### src/rtl/uart_arb_pkg.sv
// uart_arb_pkg: shared types and widths for the UART port arbiter
package uart_arb_pkg;
  typedef enum logic [1:0] {IDLE, OWNED, SEND, WAIT} arb_state_t;
  localparam int TIMER_W = 16;
  localparam int DROP_CNT_W = 8;
  // index width for up to four requesters; a 1-bit index keeps 2-way selects exact
  function automatic int idx_w(input int n);
    return (n > 2) ? 2 : 1;
  endfunction
endpackage

### src/rtl/uart_port_arbiter_rr_pick.sv
// rr_pick: combinational round-robin picker searching upward from last+1
module rr_pick
  import uart_arb_pkg::*;
#(
  parameter int N = 2,
  parameter int LW = idx_w(N)
) (
  input  logic [N-1:0]  i_req,
  input  logic [LW-1:0] i_last,
  output logic [N-1:0]  o_win
);
  logic [LW-1:0] w_idx;
  // first requester found after the previous owner wins
  always_comb begin
    o_win = '0;
    w_idx = '0;
    for (int k = 1; k <= N; k++) begin
      w_idx = LW'((int'(i_last) + k) % N);
      if (o_win == '0 && i_req[w_idx]) o_win[w_idx] = 1'b1;
    end
  end
endmodule

### src/rtl/uart_port_arbiter.sv
// uart_port_arbiter: round-robin, transaction-locked sharing of one UART core
module uart_port_arbiter
  import uart_arb_pkg::*;
#(
  parameter int NREQ = 2,
  parameter logic [TIMER_W-1:0] TIMEOUT_CYCLES = 16'hFFFF
) (
  input  logic                  clk,
  input  logic                  reset,
  input  logic [NREQ-1:0]       req,
  output logic [NREQ-1:0]       gnt,
  input  logic [NREQ-1:0]       tx_valid,
  input  logic [NREQ*8-1:0]     tx_data,
  output logic [NREQ-1:0]       tx_ready,
  output logic [NREQ-1:0]       rx_valid,
  output logic [7:0]            rx_data,
  output logic                  uart_tx_en,
  output logic [7:0]            uart_tx_data,
  input  logic                  uart_tx_done,
  input  logic                  uart_rx_done,
  input  logic [7:0]            uart_rx_data,
  output logic                  busy,
  output logic                  timeout,
  output logic [DROP_CNT_W-1:0] rx_drop_count
);
  localparam int LW = idx_w(NREQ);
  arb_state_t r_state, w_next;
  logic [NREQ-1:0] r_gnt, r_rx_valid, w_win;
  logic [LW-1:0] r_own, r_last, w_win_idx;
  logic [7:0] r_rx_data, r_tx_data;
  logic [TIMER_W-1:0] r_timer;
  logic [DROP_CNT_W-1:0] r_drop;
  logic r_timeout, w_tmo, w_rx_own;

  rr_pick #(.N(NREQ), .LW(LW)) u_pick (.i_req(req), .i_last(r_last), .o_win(w_win));

  assign w_tmo = r_timer == TIMEOUT_CYCLES - 1'b1;
  assign w_rx_own = uart_rx_done && r_state != IDLE;
  assign gnt = r_gnt;
  assign rx_valid = r_rx_valid;
  assign rx_data = r_rx_data;
  assign uart_tx_data = r_tx_data;
  assign timeout = r_timeout;
  assign rx_drop_count = r_drop;
  assign uart_tx_en = r_state == SEND;
  assign busy = r_state != IDLE;

  // convert the one-hot winner into an owner index
  always_comb begin
    w_win_idx = '0;
    for (int i = 0; i < NREQ; i++) if (w_win[i]) w_win_idx = LW'(i);
  end

  // next state; tx_ready is a Mealy output of WAIT on tx_done
  always_comb begin
    w_next = r_state;
    tx_ready = '0;
    case (r_state)
      IDLE:  w_next = |req ? OWNED : IDLE;
      OWNED: w_next = !req[r_own] ? IDLE : tx_valid[r_own] ? SEND : OWNED;
      SEND:  w_next = WAIT;
      WAIT: begin
        tx_ready = uart_tx_done ? r_gnt : '0;
        w_next = (uart_tx_done || w_tmo) ? OWNED : WAIT;
      end
      default: w_next = IDLE;
    endcase
  end

  // state, ownership, outgoing byte and tx_done timer
  always_ff @(posedge clk or posedge reset) begin
    if (reset) begin
      r_state <= IDLE;
      r_gnt <= '0;
      r_own <= '0;
      r_last <= LW'(NREQ - 1);
      r_tx_data <= '0;
      r_timer <= '0;
      r_timeout <= 1'b0;
    end else begin
      r_state <= w_next;
      case (r_state)
        IDLE: if (|req) begin
          r_gnt <= w_win;
          r_own <= w_win_idx;
        end
        OWNED: if (!req[r_own]) begin
          r_last <= r_own;
          r_gnt <= '0;
        end else if (tx_valid[r_own]) r_tx_data <= tx_data[{r_own, 3'b000} +: 8];
        SEND: r_timer <= '0;
        WAIT: if (!uart_tx_done) begin
          if (w_tmo) r_timeout <= 1'b1;
          else r_timer <= r_timer + 1'b1;
        end
        default: ;
      endcase
    end
  end

  // steer received bytes to the owner, count those arriving with no owner
  always_ff @(posedge clk or posedge reset) begin
    if (reset) begin
      r_rx_valid <= '0;
      r_rx_data <= '0;
      r_drop <= '0;
    end else begin
      r_rx_valid <= w_rx_own ? r_gnt : '0;
      if (w_rx_own) r_rx_data <= uart_rx_data;
      if (uart_rx_done && r_state == IDLE && r_drop != '1) r_drop <= r_drop + 1'b1;
    end
  end
endmodule
### config.mk
export PLATFORM = ihp-sg13g2
export DESIGN_NAME = uart_port_arbiter
export DESIGN_NICKNAME = d
export VERILOG_FILES = /design/src/rtl/uart_arb_pkg.sv /design/src/rtl/uart_port_arbiter_rr_pick.sv /design/src/rtl/uart_port_arbiter.sv
export SDC_FILE = /design/constraint.sdc
export NUM_CORES = 1
export LEC_CHECK = 0
export ABC_AREA = 1
export BUFFER_PORTS_ARGS = -buffer_cell sg13g2_buf_4
export CORE_MARGIN = 20
export CORE_UTILIZATION = 55
export CTS_BUF_LIST = sg13g2_buf_2
export CTS_CLUSTER_SIZE = 8
export DETAILED_ROUTE_END_ITERATION = 7
export GPL_ROUTABILITY_DRIVEN = 1
export PLACE_DENSITY_LB_ADDON = 0.3
export REMOVE_ABC_BUFFERS = 1
export SLEW_MARGIN = 20
export SYNTH_ARGS = -nofsm -noshare
export SYNTH_HDL_FRONTEND = slang
export SYNTH_SLANG_ARGS = --single-unit
### constraint.sdc
create_clock -name clk -period 1.4 [get_ports clk]
set_input_delay 0 -clock clk [delete_from_list [all_inputs] [get_ports clk]]
set_output_delay 0 -clock clk [all_outputs]
set_load 0.005 [all_outputs]
* Yosys cells after proc, flatten, opt, wreduce, memory -nomap -nowiden
Cells that the tools add are included.
Word-level totals: flip-flop bits (word level) 49, input bits 32, output and inout bits 33, word-level logic and storage cells 80
Operators by class: $add $sub $neg 4, magnitude comparators 5, equality and inequality tests 9, shift-type cells 1, multiplexer cells 29, bitwise gates (word level) 3, reductions and logical operators 19
Operators by type and width (count):
- two-way mux 16 bit | 2
- case mux 16 bit (2 select lines) | 1
- two-way mux 2 bit | 10
- adder 16 x 1 -> 16 bit (second input constant) | 1
- == test 16 bit (second input constant) | 1
- indexed part select 16 x 5 -> 8 bit | 1
- two-way mux 1 bit | 12
- AND reduction 3 bit | 4
- adder 8 x 1 -> 8 bit (second input constant) | 1
- inequality test 2 bit (second input constant) | 4
- inequality test 8 bit (second input constant) | 1
- case mux 2 bit (4 select lines) | 1
- logical AND 1 bit | 6
- < comparator 1 x 2 -> 1 bit (second input constant) | 3
- nonzero test 2 bit | 3
- == test 2 bit (second input constant) | 2
- logical NOT 2 bit | 2
- case mux 2 bit (2 select lines) | 1
- AND reduction 2 bit | 2
- adder 1 bit (second input constant) | 2
- demux 1 bit (select 1 bit) | 2
- == test 2 x 1 -> 1 bit (second input constant) | 1
- >= comparator 1 bit (second input constant) | 2
- NOT 1 bit | 2
- other kinds (3) | 3

* Depth between registers and ports, before layout
Gate-level depths: netlist of the first run.
word-level depth 11, mapped depth 9, depth with buffers taken out 9

* Hierarchy
A second synthesis of the first run with hierarchy kept.
Second synthesis, totals: cell total of the unflattened synthesis 266, area, all modules 4376.3 um^2
Modules (own cells, without submodules):
- uart_port_arbiter | times used 1, cells an instance 261, area an instance 4318.2 um^2, sequential area each 2400.5 um^2
- rr_pick | times used 1, cells an instance 5, area an instance 58.1 um^2, sequential area each 0.0 um^2

* Worst setup path after synthesis of the first run
OpenSTA, ideal clock, no wires.
path type reg-to-reg, from register r_drop[0], in the netlist rx_drop_count[0], to register r_drop[5], in the netlist rx_drop_count[5], setup time 0.122 ns, arrival time 0.834 ns, required time 1.278 ns, setup slack 0.444 ns, stages on the path, launching flop included 9, buffers on the path 0, clock period less this slack 0.956 ns, cells stage by stage dfrbpq_1 > nand2_2 > nor3_2 > nand2_2 > nor2_2 > nand3_1 > nand2_2 > nor2_1 > xnor2_1
Between the ends: word-level cells in the longest chain between the ends 2, elaborated cells on any way between the ends 3, those cells by class 1 x add/sub; 1 x eq/ne; 1 x reduce/logical
Ends and longest elaborated chain:
- start: declaration | RTL line uart_port_arbiter.sv:32 | logic [DROP_CNT_W-1:0] r_drop;
- start signal: assignment | RTL line uart_port_arbiter.sv:110 | if (uart_rx_done && r_state == IDLE && r_drop != '1) r_drop <= r_drop + 1'b1;
- parallel branches: the longest is 2 deep, another holds adder 8 x 1 -> 8 bit
Several ways; the timed one is not identified. A chain may end at the register's enable or synchronous reset.

* Worst setup path in the final report of the first run
from register r_own, to register r_tx_data[0], in the netlist uart_tx_data[0]
Between the ends: word-level cells in the longest chain between the ends 3, elaborated cells on any way between the ends 6, those cells by class 1 x shift; 4 x mux; 1 x reduce/logical
Ends and longest elaborated chain:
- start: declaration | RTL line uart_port_arbiter.sv:29 | logic [LW-1:0] r_own, r_last, w_win_idx;
- start signal: assignment | RTL line uart_port_arbiter.sv:85 | r_own <= w_win_idx;
- parallel branches: the longest is 3 deep, another holds indexed part select 16 x 5 -> 8 bit
- end signal: assignment | RTL line uart_port_arbiter.sv:90 | end else if (tx_valid[r_own]) r_tx_data <= tx_data[{r_own, 3'b000} +: 8];
- end: declaration | RTL line uart_port_arbiter.sv:30 | logic [7:0] r_rx_data, r_tx_data;
Several ways; the timed one is not identified. The select of a mux whose other input is x is not followed.

==> flow_summary.json, run 1 <==
{
  "status": "completed",
  "final.setup_skew_ns": 0.008503,
  "setup_viol": 0,
  "fillers": 286,
  "dr.first_iter.drc_count": 102,
  "r2r_cells": 6,
  "syn_area_per_cell_um2": 16.44,
  "insertedDiodeCount": 0,
  "fin_setup_tns_ns": 0,
  "clk_latency_ns": 0.26,
  "crit_arrival_ns": 1.42,
  "min_from": "uart_rx_done",
  "drv_slew": 0,
  "timing.rr.start": "r_own$_DFFE_PP0P_",
  "grt-ovfl-total": 0,
  "hold_ws_ns": 0.008174,
  "cp.required_ns": 1.54,
  "layout-drive-gt1-share_pct": 26.65,
  "synth_top_area_share_pct": 55.52,
  "hold_path.class": "input pin to flip-flop",
  "worst_pin_slew_ns": 0.2364,
  "taps": 0,
  "synth_area_leaders": "dfrbpq_1 (56%), o21ai_1 (8.0%), nand2_1 (6.7%), inv_1 (4.2%), mux2_1 (3.8%)",
  "cts_buffer_depth": 2,
  "multi_input_area_mm2": 0.001687,
  "worstPathCellList": "inv_1 -> buf_1 -> nand2b_1 -> o21ai_1 -> dlygate4sd3_1 -> o21ai_1",
  "cp_num_buf_inv": 3,
  "layoutNonFillerInstCount": 379,
  "vias": 2024,
  "drv_cap": 0,
  "p_sw_mw": 1.108,
  "drt-pass1-iter-count": 4,
  "cts_setup_buffers": 0,
  "dieArea_mm2": 0.01655,
  "cts-root-buf": "buf_2",
  "holdPathEnd": "rx_valid[1]$_DFF_PP0_",
  "gp_congestion": 0.5529,
  "cts_buffers": 9,
  "period_share_pct": 91.30,
  "io_buffers": 64,
  "grt_usage_pct": 7.510,
  "wl_metal4_um": 135,
  "ff_latch_area_mm2": 0.002400,
  "finalNetCount": 406,
  "die_w_um": 128.7,
  "holdPathStages": 5,
  "power_density_mw_per_mm2": 763.3,
  "pin_count": 65,
  "first_global_vias": 2187,
  "crit_path_top_delay_cell": "dlygate4sd3_1",
  "cts_tree": "built",
  "hpwl_mm": 6.709,
  "crit_type": "flip-flop to flip-flop",
  "hold_viol": 0,
  "syn_to_final_growth_pct": 35.50,
  "yosysMostFrequentCell": "dfrbpq_1",
  "drv_fanout": 0,
  "crit_family": "buffers and inverters",
  "slowest_delay_ns": 0.39,
  "crit_path_frequent_cell": "o21ai_1",
  "grt_pass1_wl_mm": 13.63,
  "critPathLaunchType": "flip-flop",
  "die_h_um": 128.7,
  "rsz0062_at_grt": "false",
  "worstPathMaxFanout": 8,
  "ys_types": 25,
  "synth.mux.area_fraction_pct": 3.777,
  "cts_resized": 0,
  "fin_util_pct": 79.77,
  "synth_comb_area_leader": "simple AND/OR/NAND/NOR gates",
  "internal_power_mw": 3.364,
  "cts-htree-levels": 3,
  "r2r_end": "uart_tx_data[0]$_DFFE_PP0P_",
  "ys_ff_latch": 49,
  "vias_per_cell": 5.340,
  "power_frac_comb_pct": 31.0,
  "endpoint_kind": "flip-flop",
  "yosysWarnings": 1,
  "ys_seq_area_share_pct": 55.52,
  "p_clk_share_pct": 9.8,
  "wl_metal2_mm": 4.647,
  "power_mw": 4.472,
  "start_util_pct": 58.87,
  "wirelength_mm": 8.571,
  "period_needed_ns": 1.278,
  "clock_sinks": 49,
  "synth_xor_area_share_pct": 3.021,
  "synthTopCellsByCount": "dfrbpq_1 (49), nand2_1 (40), o21ai_1 (38)",
  "dp.cells": 338,
  "r2r_slack_ns": 0.12,
  "p_leak_nw": 143.7,
  "synth_ff_type": "dfrbpq_1",
  "rows": 22,
  "synth_area_mm2": 0.004324,
  "postSynthCellCount": 263,
  "wl_metal3_mm": 3.788,
  "synth_simple_gate_area_share_pct": 21.99,
  "max_freq_ghz": 0.7824,
  "synth_compound_area_share_pct": 10.24,
  "seqPwrFrac_pct": 59.2,
  "relSlewSlack_pct": 90.57,
  "ant_nets": 0,
  "cts.clk_slew.worst_paths_ns": 0.08,
  "avgRoutedWirePerCell_um": 22.61,
  "switching_share_pct": 24.78,
  "synth_top_area_cell": "dfrbpq_1",
  "drc_errors": 0,
  "grt_max_degree": 9,
  "antenna_found_initial": 0,
  "vdd_drop_max_mv": 8.449,
  "ctsHoldBuffers": 25,
  "coreArea_mm2": 0.007345
}
sequential cells by signal (all words and copies together) (netlist names), 2 cells and up:
register and cells:
r_timer 16, uart_tx_data 8, rx_valid 2, rx_drop_count 8
gnt 2, r_state 2, rx_data 8
cell usage in the layout, fill, tap and decap left out:
master / count
nand2_1: 40
xnor2_1: 8
nand2_2: 9
mux2_1: 9
nor2_2: 9
a22oi_1: 2
a21oi_1: 7
nand3b_1: 3
nor2b_1: 2
dfrbpq_1: 49
buf_4: 64
nor3_2: 3
nor2_1: 17
inv_1: 40
buf_1: 10
buf_2: 13
inv_4: 1
and2_1: 1
nand2b_1: 11
xor2_1: 1
nand3_1: 11
nor3_1: 3
o21ai_1: 38
inv_2: 2
dlygate4sd3_1: 25
a21o_1: 1
metal layers:
metal / up-vias / share of wire (%) / GRT usage, %
Metal5: - / 0 / 0
Metal4: 0 / 1.6 / 0
Metal3: 22 / 44 / 11.38
Metal2: 888 / 54 / 19.67
Metal1: 1114 / - / -
how the worst max path moves through the flow:
stage	cells after the start	end	slack, ns	startpoint
floorplan	1	gnt[0]$_DFFE_PP0P_	0.34	reset
global placement	9	r_timer[15]$_DFFE_PP0P_	0.34	r_timer[1]$_DFFE_PP0P_
detailed placement	8	r_timer[3]$_DFFE_PP0P_	0.28	r_state[0]$_DFF_PP0_
CTS	6	uart_tx_data[1]$_DFFE_PP0P_	0.16	r_own$_DFFE_PP0P_
global route	6	uart_tx_data[2]$_DFFE_PP0P_	0.03	r_own$_DFFE_PP0P_
finish	6	uart_tx_data[0]$_DFFE_PP0P_	0.12	r_own$_DFFE_PP0P_
worst reg2reg max path, stage delays in order, from the launching register on:
cell and delay [ns]:
dfrbpq_1 0.26, inv_1 0.13, buf_1 0.17, nand2b_1 0.07
o21ai_1 0.04, dlygate4sd3_1 0.39, o21ai_1 0.10
area by class of cell:
type	count	share of cell area [%]
timing repair buffer	103	24.68
inverter	36	3.500
multi-input combinational	175	28.80
clock buffer	9	1.394
clock inverter	7	0.6504
sequential	49	40.97
metrics by stage:
| stage | area (um2) | setup slack (ns) |
|---|---|---|
| after global placement | 5331 | 0.3393 |
| after detailed placement | 5331 | 0.2760 |
| after CTS | 5859 | 0.1623 |
| final | 5859 | 0.1218 |
| after floorplan | 4293 | 0.3354 |
| after global routing | 5859 | 0.03036 |
cells by family after synthesis:
logic type,Yosys count
AO/OA/AOI/OAI,48
XOR/XNOR,9
buffers and inverters,39
flip-flops,49
multiplexers,9
AND/OR/NAND/NOR,109
power groups by stage:
stage               sequential (mW)  combinational (mW)  clock [mW]
global route                   2.67                1.53       0.503
CTS                            2.64                1.40       0.448
finish                         2.65                1.39       0.437
floorplan                      2.65               0.618           0
detailed placement             2.69                1.27           0
global placement               2.66                1.23           0
No activity file was read; power rests on OpenSTA's default activity.
==> inputs of run 2 (changes only) <==
--- a/config.mk
+++ b/config.mk
@@ -7,7 +7,6 @@
 export LEC_CHECK = 0
 export ABC_AREA = 1
 export BUFFER_PORTS_ARGS = -buffer_cell sg13g2_buf_4
-export CORE_MARGIN = 20
 export CORE_UTILIZATION = 55
 export CTS_BUF_LIST = sg13g2_buf_2
 export CTS_CLUSTER_SIZE = 8
==> run 2 against run 1 <==
- clock-buffer cell count stayed put
- hold slack improved by 0.029 ns
- sequential cell count unchanged
- die area down 7.6%
- non-clock buffer count increased by 1
- register-to-register slack barely moved
- utilization fell by 3.3 points
- largest cell class unchanged
==> flow_summary.json, run 2 (synthesis results as in run 1) <==
{
  "period_needed_ns": 1.267,
  "hold_path.class": "input pin to flip-flop",
  "power_density_mw_per_mm2": 763.3,
  "grt-ovfl-total": 0,
  "start_util_pct": 56.31,
  "insertedDiodeCount": 0,
  "syn_to_final_growth_pct": 35.88,
  "drv_fanout": 0,
  "crit_family": "buffers and inverters",
  "gp_congestion": 0.5413,
  "pin_count": 65,
  "top_register": "r_timer",
  "setup_slack_ns": 0.1331,
  "cp_num_buf_inv": 3,
  "hpwl_mm": 6.585,
  "cts.clk_slew.worst_paths_ns": 0.08,
  "p_leak_nw": 164.7,
  "max_freq_ghz": 0.7893,
  "final_common_cell": "buf_4",
  "setup_viol": 0,
  "critPathLaunchType": "flip-flop",
  "first_global_vias": 2177,
  "dp.cells": 339,
  "vias": 2085,
  "clk_latency_ns": 0.26,
  "crit_path_top_delay_cell": "dlygate4sd3_1",
  "drv_slew": 0,
  "slowest_delay_ns": 0.40,
  "finalNetCount": 407,
  "cts_tree": "built",
  "busiest_layer": "Metal2",
  "grt_util_metal2_pct": 22.76,
  "crit_arrival_ns": 1.40,
  "relSlewSlack_pct": 87.58,
  "die_h_um": 123.7,
  "grt_usage_pct": 8.120,
  "gr-usage-metal3_pct": 11.28,
  "fin_setup_tns_ns": 0,
  "hold_ws_ns": 0.03674,
  "worstPathMaxFanout": 8,
  "status": "completed",
  "crit_path_frequent_cell": "o21ai_1",
  "taps": 0,
  "worstPathCellList": "inv_1 -> buf_1 -> nand2b_1 -> o21ai_1 -> dlygate4sd3_1 -> o21ai_1",
  "rsz0062_at_grt": "false",
  "layout-drive-gt1-share_pct": 25.79,
  "cts-htree-levels": 3,
  "drc_errors": 0,
  "clock_sinks": 49,
  "grt_pass1_wl_mm": 13.85,
  "hold_viol": 0,
  "endpoint_kind": "flip-flop",
  "dieArea_mm2": 0.01529,
  "wirelength_mm": 8.766,
  "final_cell_mix": "buf_4 (64), dfrbpq_1 (49), inv_1 (40), nand2_1 (40), o21ai_1 (38)",
  "cts_buffers": 9,
  "vdd_drop_max_mv": 4.519,
  "drv_cap": 0,
  "worst_pin_slew_ns": 0.3113,
  "die_w_um": 123.7,
  "final.setup_skew_ns": 0.009889,
  "cts_buffer_depth": 2,
  "layoutNonFillerInstCount": 380,
  "largest_reg_flops": 16,
  "pre_cts_slack_ns": 0.2611,
  "drt-pass1-iter-count": 4,
  "antenna_found_initial": 0,
  "cts-root-buf": "buf_2",
  "cp.required_ns": 1.53,
  "dr.first_iter.drc_count": 96,
  "io_buffers": 64,
  "fin_util_pct": 76.51,
  "ant_nets": 0,
  "crit_type": "flip-flop to flip-flop",
  "rows": 23,
  "vias_per_cell": 5.487,
  "grt_util_metal4_pct": 0,
  "period_share_pct": 90.49,
  "coreArea_mm2": 0.007679,
  "avgRoutedWirePerCell_um": 23.07,
  "grt_max_degree": 9
}
==> run 2: final timing paths <==
path,from,to,slack [ns],depth (start not counted)
worst max-delay path,r_own$_DFFE_PP0P_,uart_tx_data[4]$_DFFE_PP0P_,0.13,6
worst min-delay path,tx_data[0],uart_tx_data[0]$_DFFE_PP0P_,0.04,4
worst max register to register,r_own$_DFFE_PP0P_,uart_tx_data[4]$_DFFE_PP0P_,0.13,6
worst min register to register,r_timer[7]$_DFFE_PP0P_,r_timer[7]$_DFFE_PP0P_,0.29,2
max in group asynchronous,reset,rx_drop_count[5]$_DFFE_PP0P_,0.92,4
min in group asynchronous,reset,uart_tx_data[5]$_DFFE_PP0P_,0.09,2
==> run 2: timing repair <==
item | CTS | global route
resized for setup | 0 | 0
setup buffers | 0 | 0
hold endpoints to repair | 18 | 0
hold buffers | 25 | 0
==> run 2: report_power, final <==
part	internal (mW)	switching [mW]	total (mW)
logic	0.777	0.612	1.39
clock network	0.143	0.295	0.438
registers	2.44	0.213	2.66
==> run 2: per-layer routing <==
metal / routed length (um) / vias to the layer above
Metal2: 4984 / 917
Metal4: 242 / 6
Metal1: - / 1113
Metal5: 13 / -
Metal3: 3525 / 49
==> run 2: final cells by class <==
type,count,area (um2)
clock buffers,9,81.65
repair buffers,104,1462
multi-input cells,175,1687
flip-flops and latches,49,2400
fillers,298,1804
clock inverters,7,38.10
inverters,36,205.0
==> run 2: worst register-to-register path, stage delays in order (launching register included) <==
cell,delay (ns)
dfrbpq_1,0.26
inv_1,0.12
buf_1,0.16
nand2b_1,0.07
o21ai_1,0.05
dlygate4sd3_1,0.40
o21ai_1,0.09
==> run 2: through the flow <==
step	power, mW	cell area (um2)
after floorplan	3.264	4293
after global placement	3.893	5347
after detailed placement	3.951	5347
after CTS	4.487	5875
after global routing	4.709	5875
final	4.484	5875
==> inputs of run 3 (changes only) <==
--- a/config.mk
+++ b/config.mk
@@ -7,7 +7,7 @@
 export LEC_CHECK = 0
 export ABC_AREA = 1
 export BUFFER_PORTS_ARGS = -buffer_cell sg13g2_buf_4
-export CORE_UTILIZATION = 55
+export CORE_UTILIZATION = 49
 export CTS_BUF_LIST = sg13g2_buf_2
 export CTS_CLUSTER_SIZE = 8
 export DETAILED_ROUTE_END_ITERATION = 7
==> constraint.sdc (replaced) <==
create_clock -name clk -period 1.15 [get_ports clk]
set_input_delay 0 -clock clk [delete_from_list [all_inputs] [get_ports clk]]
set_output_delay 0 -clock clk [all_outputs]
set_load 0.005 [all_outputs]
==> run 3 against run 2 <==
- utilization decreased by 5.4 points
- clock-buffer cell count unchanged
- worst setup slack got worse by 0.13 ns
- global-route usage decreased by 0.46 points
- first-iteration DRC count increased by 19%
- maximum frequency increased by 11%
- combinational power increased by 19%
- die area increased by 8.7%
- clock power increased by 25%
- sequential cell count unchanged
- critical path depth increased by 4
- sequential power increased by 23%
- largest cell class unchanged
==> flow_summary.json, run 3 (synthesis results as in run 1) <==
{
  "clk_latency_ns": 0.27,
  "dr.first_iter.drc_count": 114,
  "cts_buffer_depth": 2,
  "finalNetCount": 425,
  "relSlewSlack_pct": 91.12,
  "largest_reg_flops": 16,
  "gp_congestion": 0.5464,
  "grt_max_degree": 9,
  "antenna_found_initial": 0,
  "grt_pass1_wl_mm": 13.80,
  "cts-htree-levels": 3,
  "status": "completed",
  "rows": 24,
  "power_mw": 5.457,
  "vdd_drop_max_mv": 7.405,
  "grt-ovfl-total": 0,
  "r2r_cells": 10,
  "fillers": 407,
  "vias": 2191,
  "hpwl_mm": 6.610,
  "cts-root-buf": "buf_2",
  "dieArea_mm2": 0.01662,
  "fin_setup_tns_ns": 0,
  "timing.rr.start": "r_timer[0]$_DFFE_PP0P_",
  "io_buffers": 64,
  "die_h_um": 128.9,
  "drt-pass1-iter-count": 4,
  "vias_per_cell": 5.505,
  "critPathLaunchType": "flip-flop",
  "crit_type": "flip-flop to flip-flop",
  "die_w_um": 128.9,
  "period_share_pct": 99.51,
  "period_needed_ns": 1.144,
  "layout-drive-gt1-share_pct": 30.65,
  "cts.clk_slew.worst_paths_ns": 0.07,
  "crit_arrival_ns": 1.30,
  "hold_path.class": "input pin to flip-flop",
  "drv_slew": 0,
  "r2r_end": "r_timer[15]$_DFFE_PP0P_",
  "place_area_mm2": 0.005369,
  "avgRoutedWirePerCell_um": 22.61,
  "insertedDiodeCount": 0,
  "coreArea_mm2": 0.008491,
  "cts_buffers": 9,
  "start_util_pct": 50.92,
  "rsz0062_at_grt": "true",
  "final.setup_skew_ns": 0.01313,
  "hold_viol": 0,
  "cp.required_ns": 1.30,
  "r2r_slack_ns": 0.006,
  "power_density_mw_per_mm2": 903.4,
  "max_freq_ghz": 0.8739,
  "syn_to_final_growth_pct": 39.70,
  "grt_usage_pct": 7.657,
  "top_register": "r_timer",
  "endpoint": "r_timer[15]$_DFFE_PP0P_",
  "final_cell_mix": "buf_4 (64), inv_1 (39), nand2_1 (38), o21ai_1 (38), dfrbpq_1 (34)",
  "clock_sinks": 49,
  "drv_fanout": 0,
  "p_leak_nw": 197.5,
  "drv_cap": 0,
  "taps": 0,
  "worst_pin_slew_ns": 0.2227,
  "endpoint_kind": "flip-flop",
  "startpoint": "r_timer[0]$_DFFE_PP0P_",
  "setup_viol": 0,
  "wirelength_mm": 8.998,
  "final_common_cell": "buf_4",
  "drc_errors": 0,
  "worstPathMaxFanout": 4,
  "ant_nets": 0,
  "cts_tree": "built",
  "first_global_vias": 2160,
  "pin_count": 65,
  "hold_ws_ns": 0.01663,
  "design_area_mm2": 0.006040
}
==> run 3: changes by cell type in the layout (fill, tap and decap cells not counted), sizes merged <==
cell / previous run / this run
buf: 88 / 106
==> run 3: critical path, stage by stage (launching register included) <==
cell and delay (ns):
dfrbpq_2 0.21, nand2_2 0.08, nor2_2 0.08, nand2_2 0.08
nor3_2 0.15, nand3_1 0.14, buf_1 0.10, nand2_2 0.05
nand2_1 0.05, nand2_1 0.05, nand2_1 0.05
==> run 3: how the worst min path moves through the flow <==
stage                                        endpoint       startpoint  cells after the start
final                     uart_tx_data[2]$_DFFE_PP0P_       tx_data[2]                      4
after global routing      uart_tx_data[2]$_DFFE_PP0P_       tx_data[2]                      4
after CTS                 uart_tx_data[2]$_DFFE_PP0P_       tx_data[2]                      4
after detailed placement       rx_data[6]$_DFFE_PP0P_  uart_rx_data[6]                      2
after global placement         rx_data[6]$_DFFE_PP0P_  uart_rx_data[6]                      2
after floorplan                           tx_ready[0]     uart_tx_done                      2
==> run 3: power breakdown <==
group	internal [mW]	switching, mW
logic	0.907	0.743
registers	3.00	0.260
clock network	0.174	0.375
total	4.08	1.38
==> run 3: repair_timing <==
item | CTS | global route
setup endpoints to repair | 0 | 21
hold buffers | 25 | 0
resized for setup | 0 | 20
setup buffers | 0 | 14
hold endpoints to repair | 18 | 0
==> run 3: layout make-up <==
class	count	area (um2)	share of cell area [%]
clock buffer	9	81.65	1.352
clock inverter	7	38.10	0.6308
inverter	36	206.8	3.424
multi-input combinational	175	1698	28.12
sequential	49	2428	40.19
timing repair buffer	122	1588	26.28
==> run 3: per-stage QoR <==
stage | instances | util [%] | setup WS (ns)
floorplan | 260 | - | 0.08539
global placement | 343 | 63.23 | 0.09550
detailed placement | 343 | 63.23 | 0.03562
CTS | 384 | 69.44 | 0.01425
global route | 398 | 71.13 | -0.06102
finish | 398 | 71.13 | 0.005642
==> run 3: per-layer routing <==
layer | vias to the layer above | wire, um | part of all wire [%] | track usage, %
Metal2 | 985 | 5161 | 57 | 20.80
Metal3 | 51 | 3654 | 41 | 11.00
Metal5 | - | 25 | 0.28 | 0
Metal4 | 5 | 156 | 1.7 | 0
Metal1 | 1150 | - | - | -
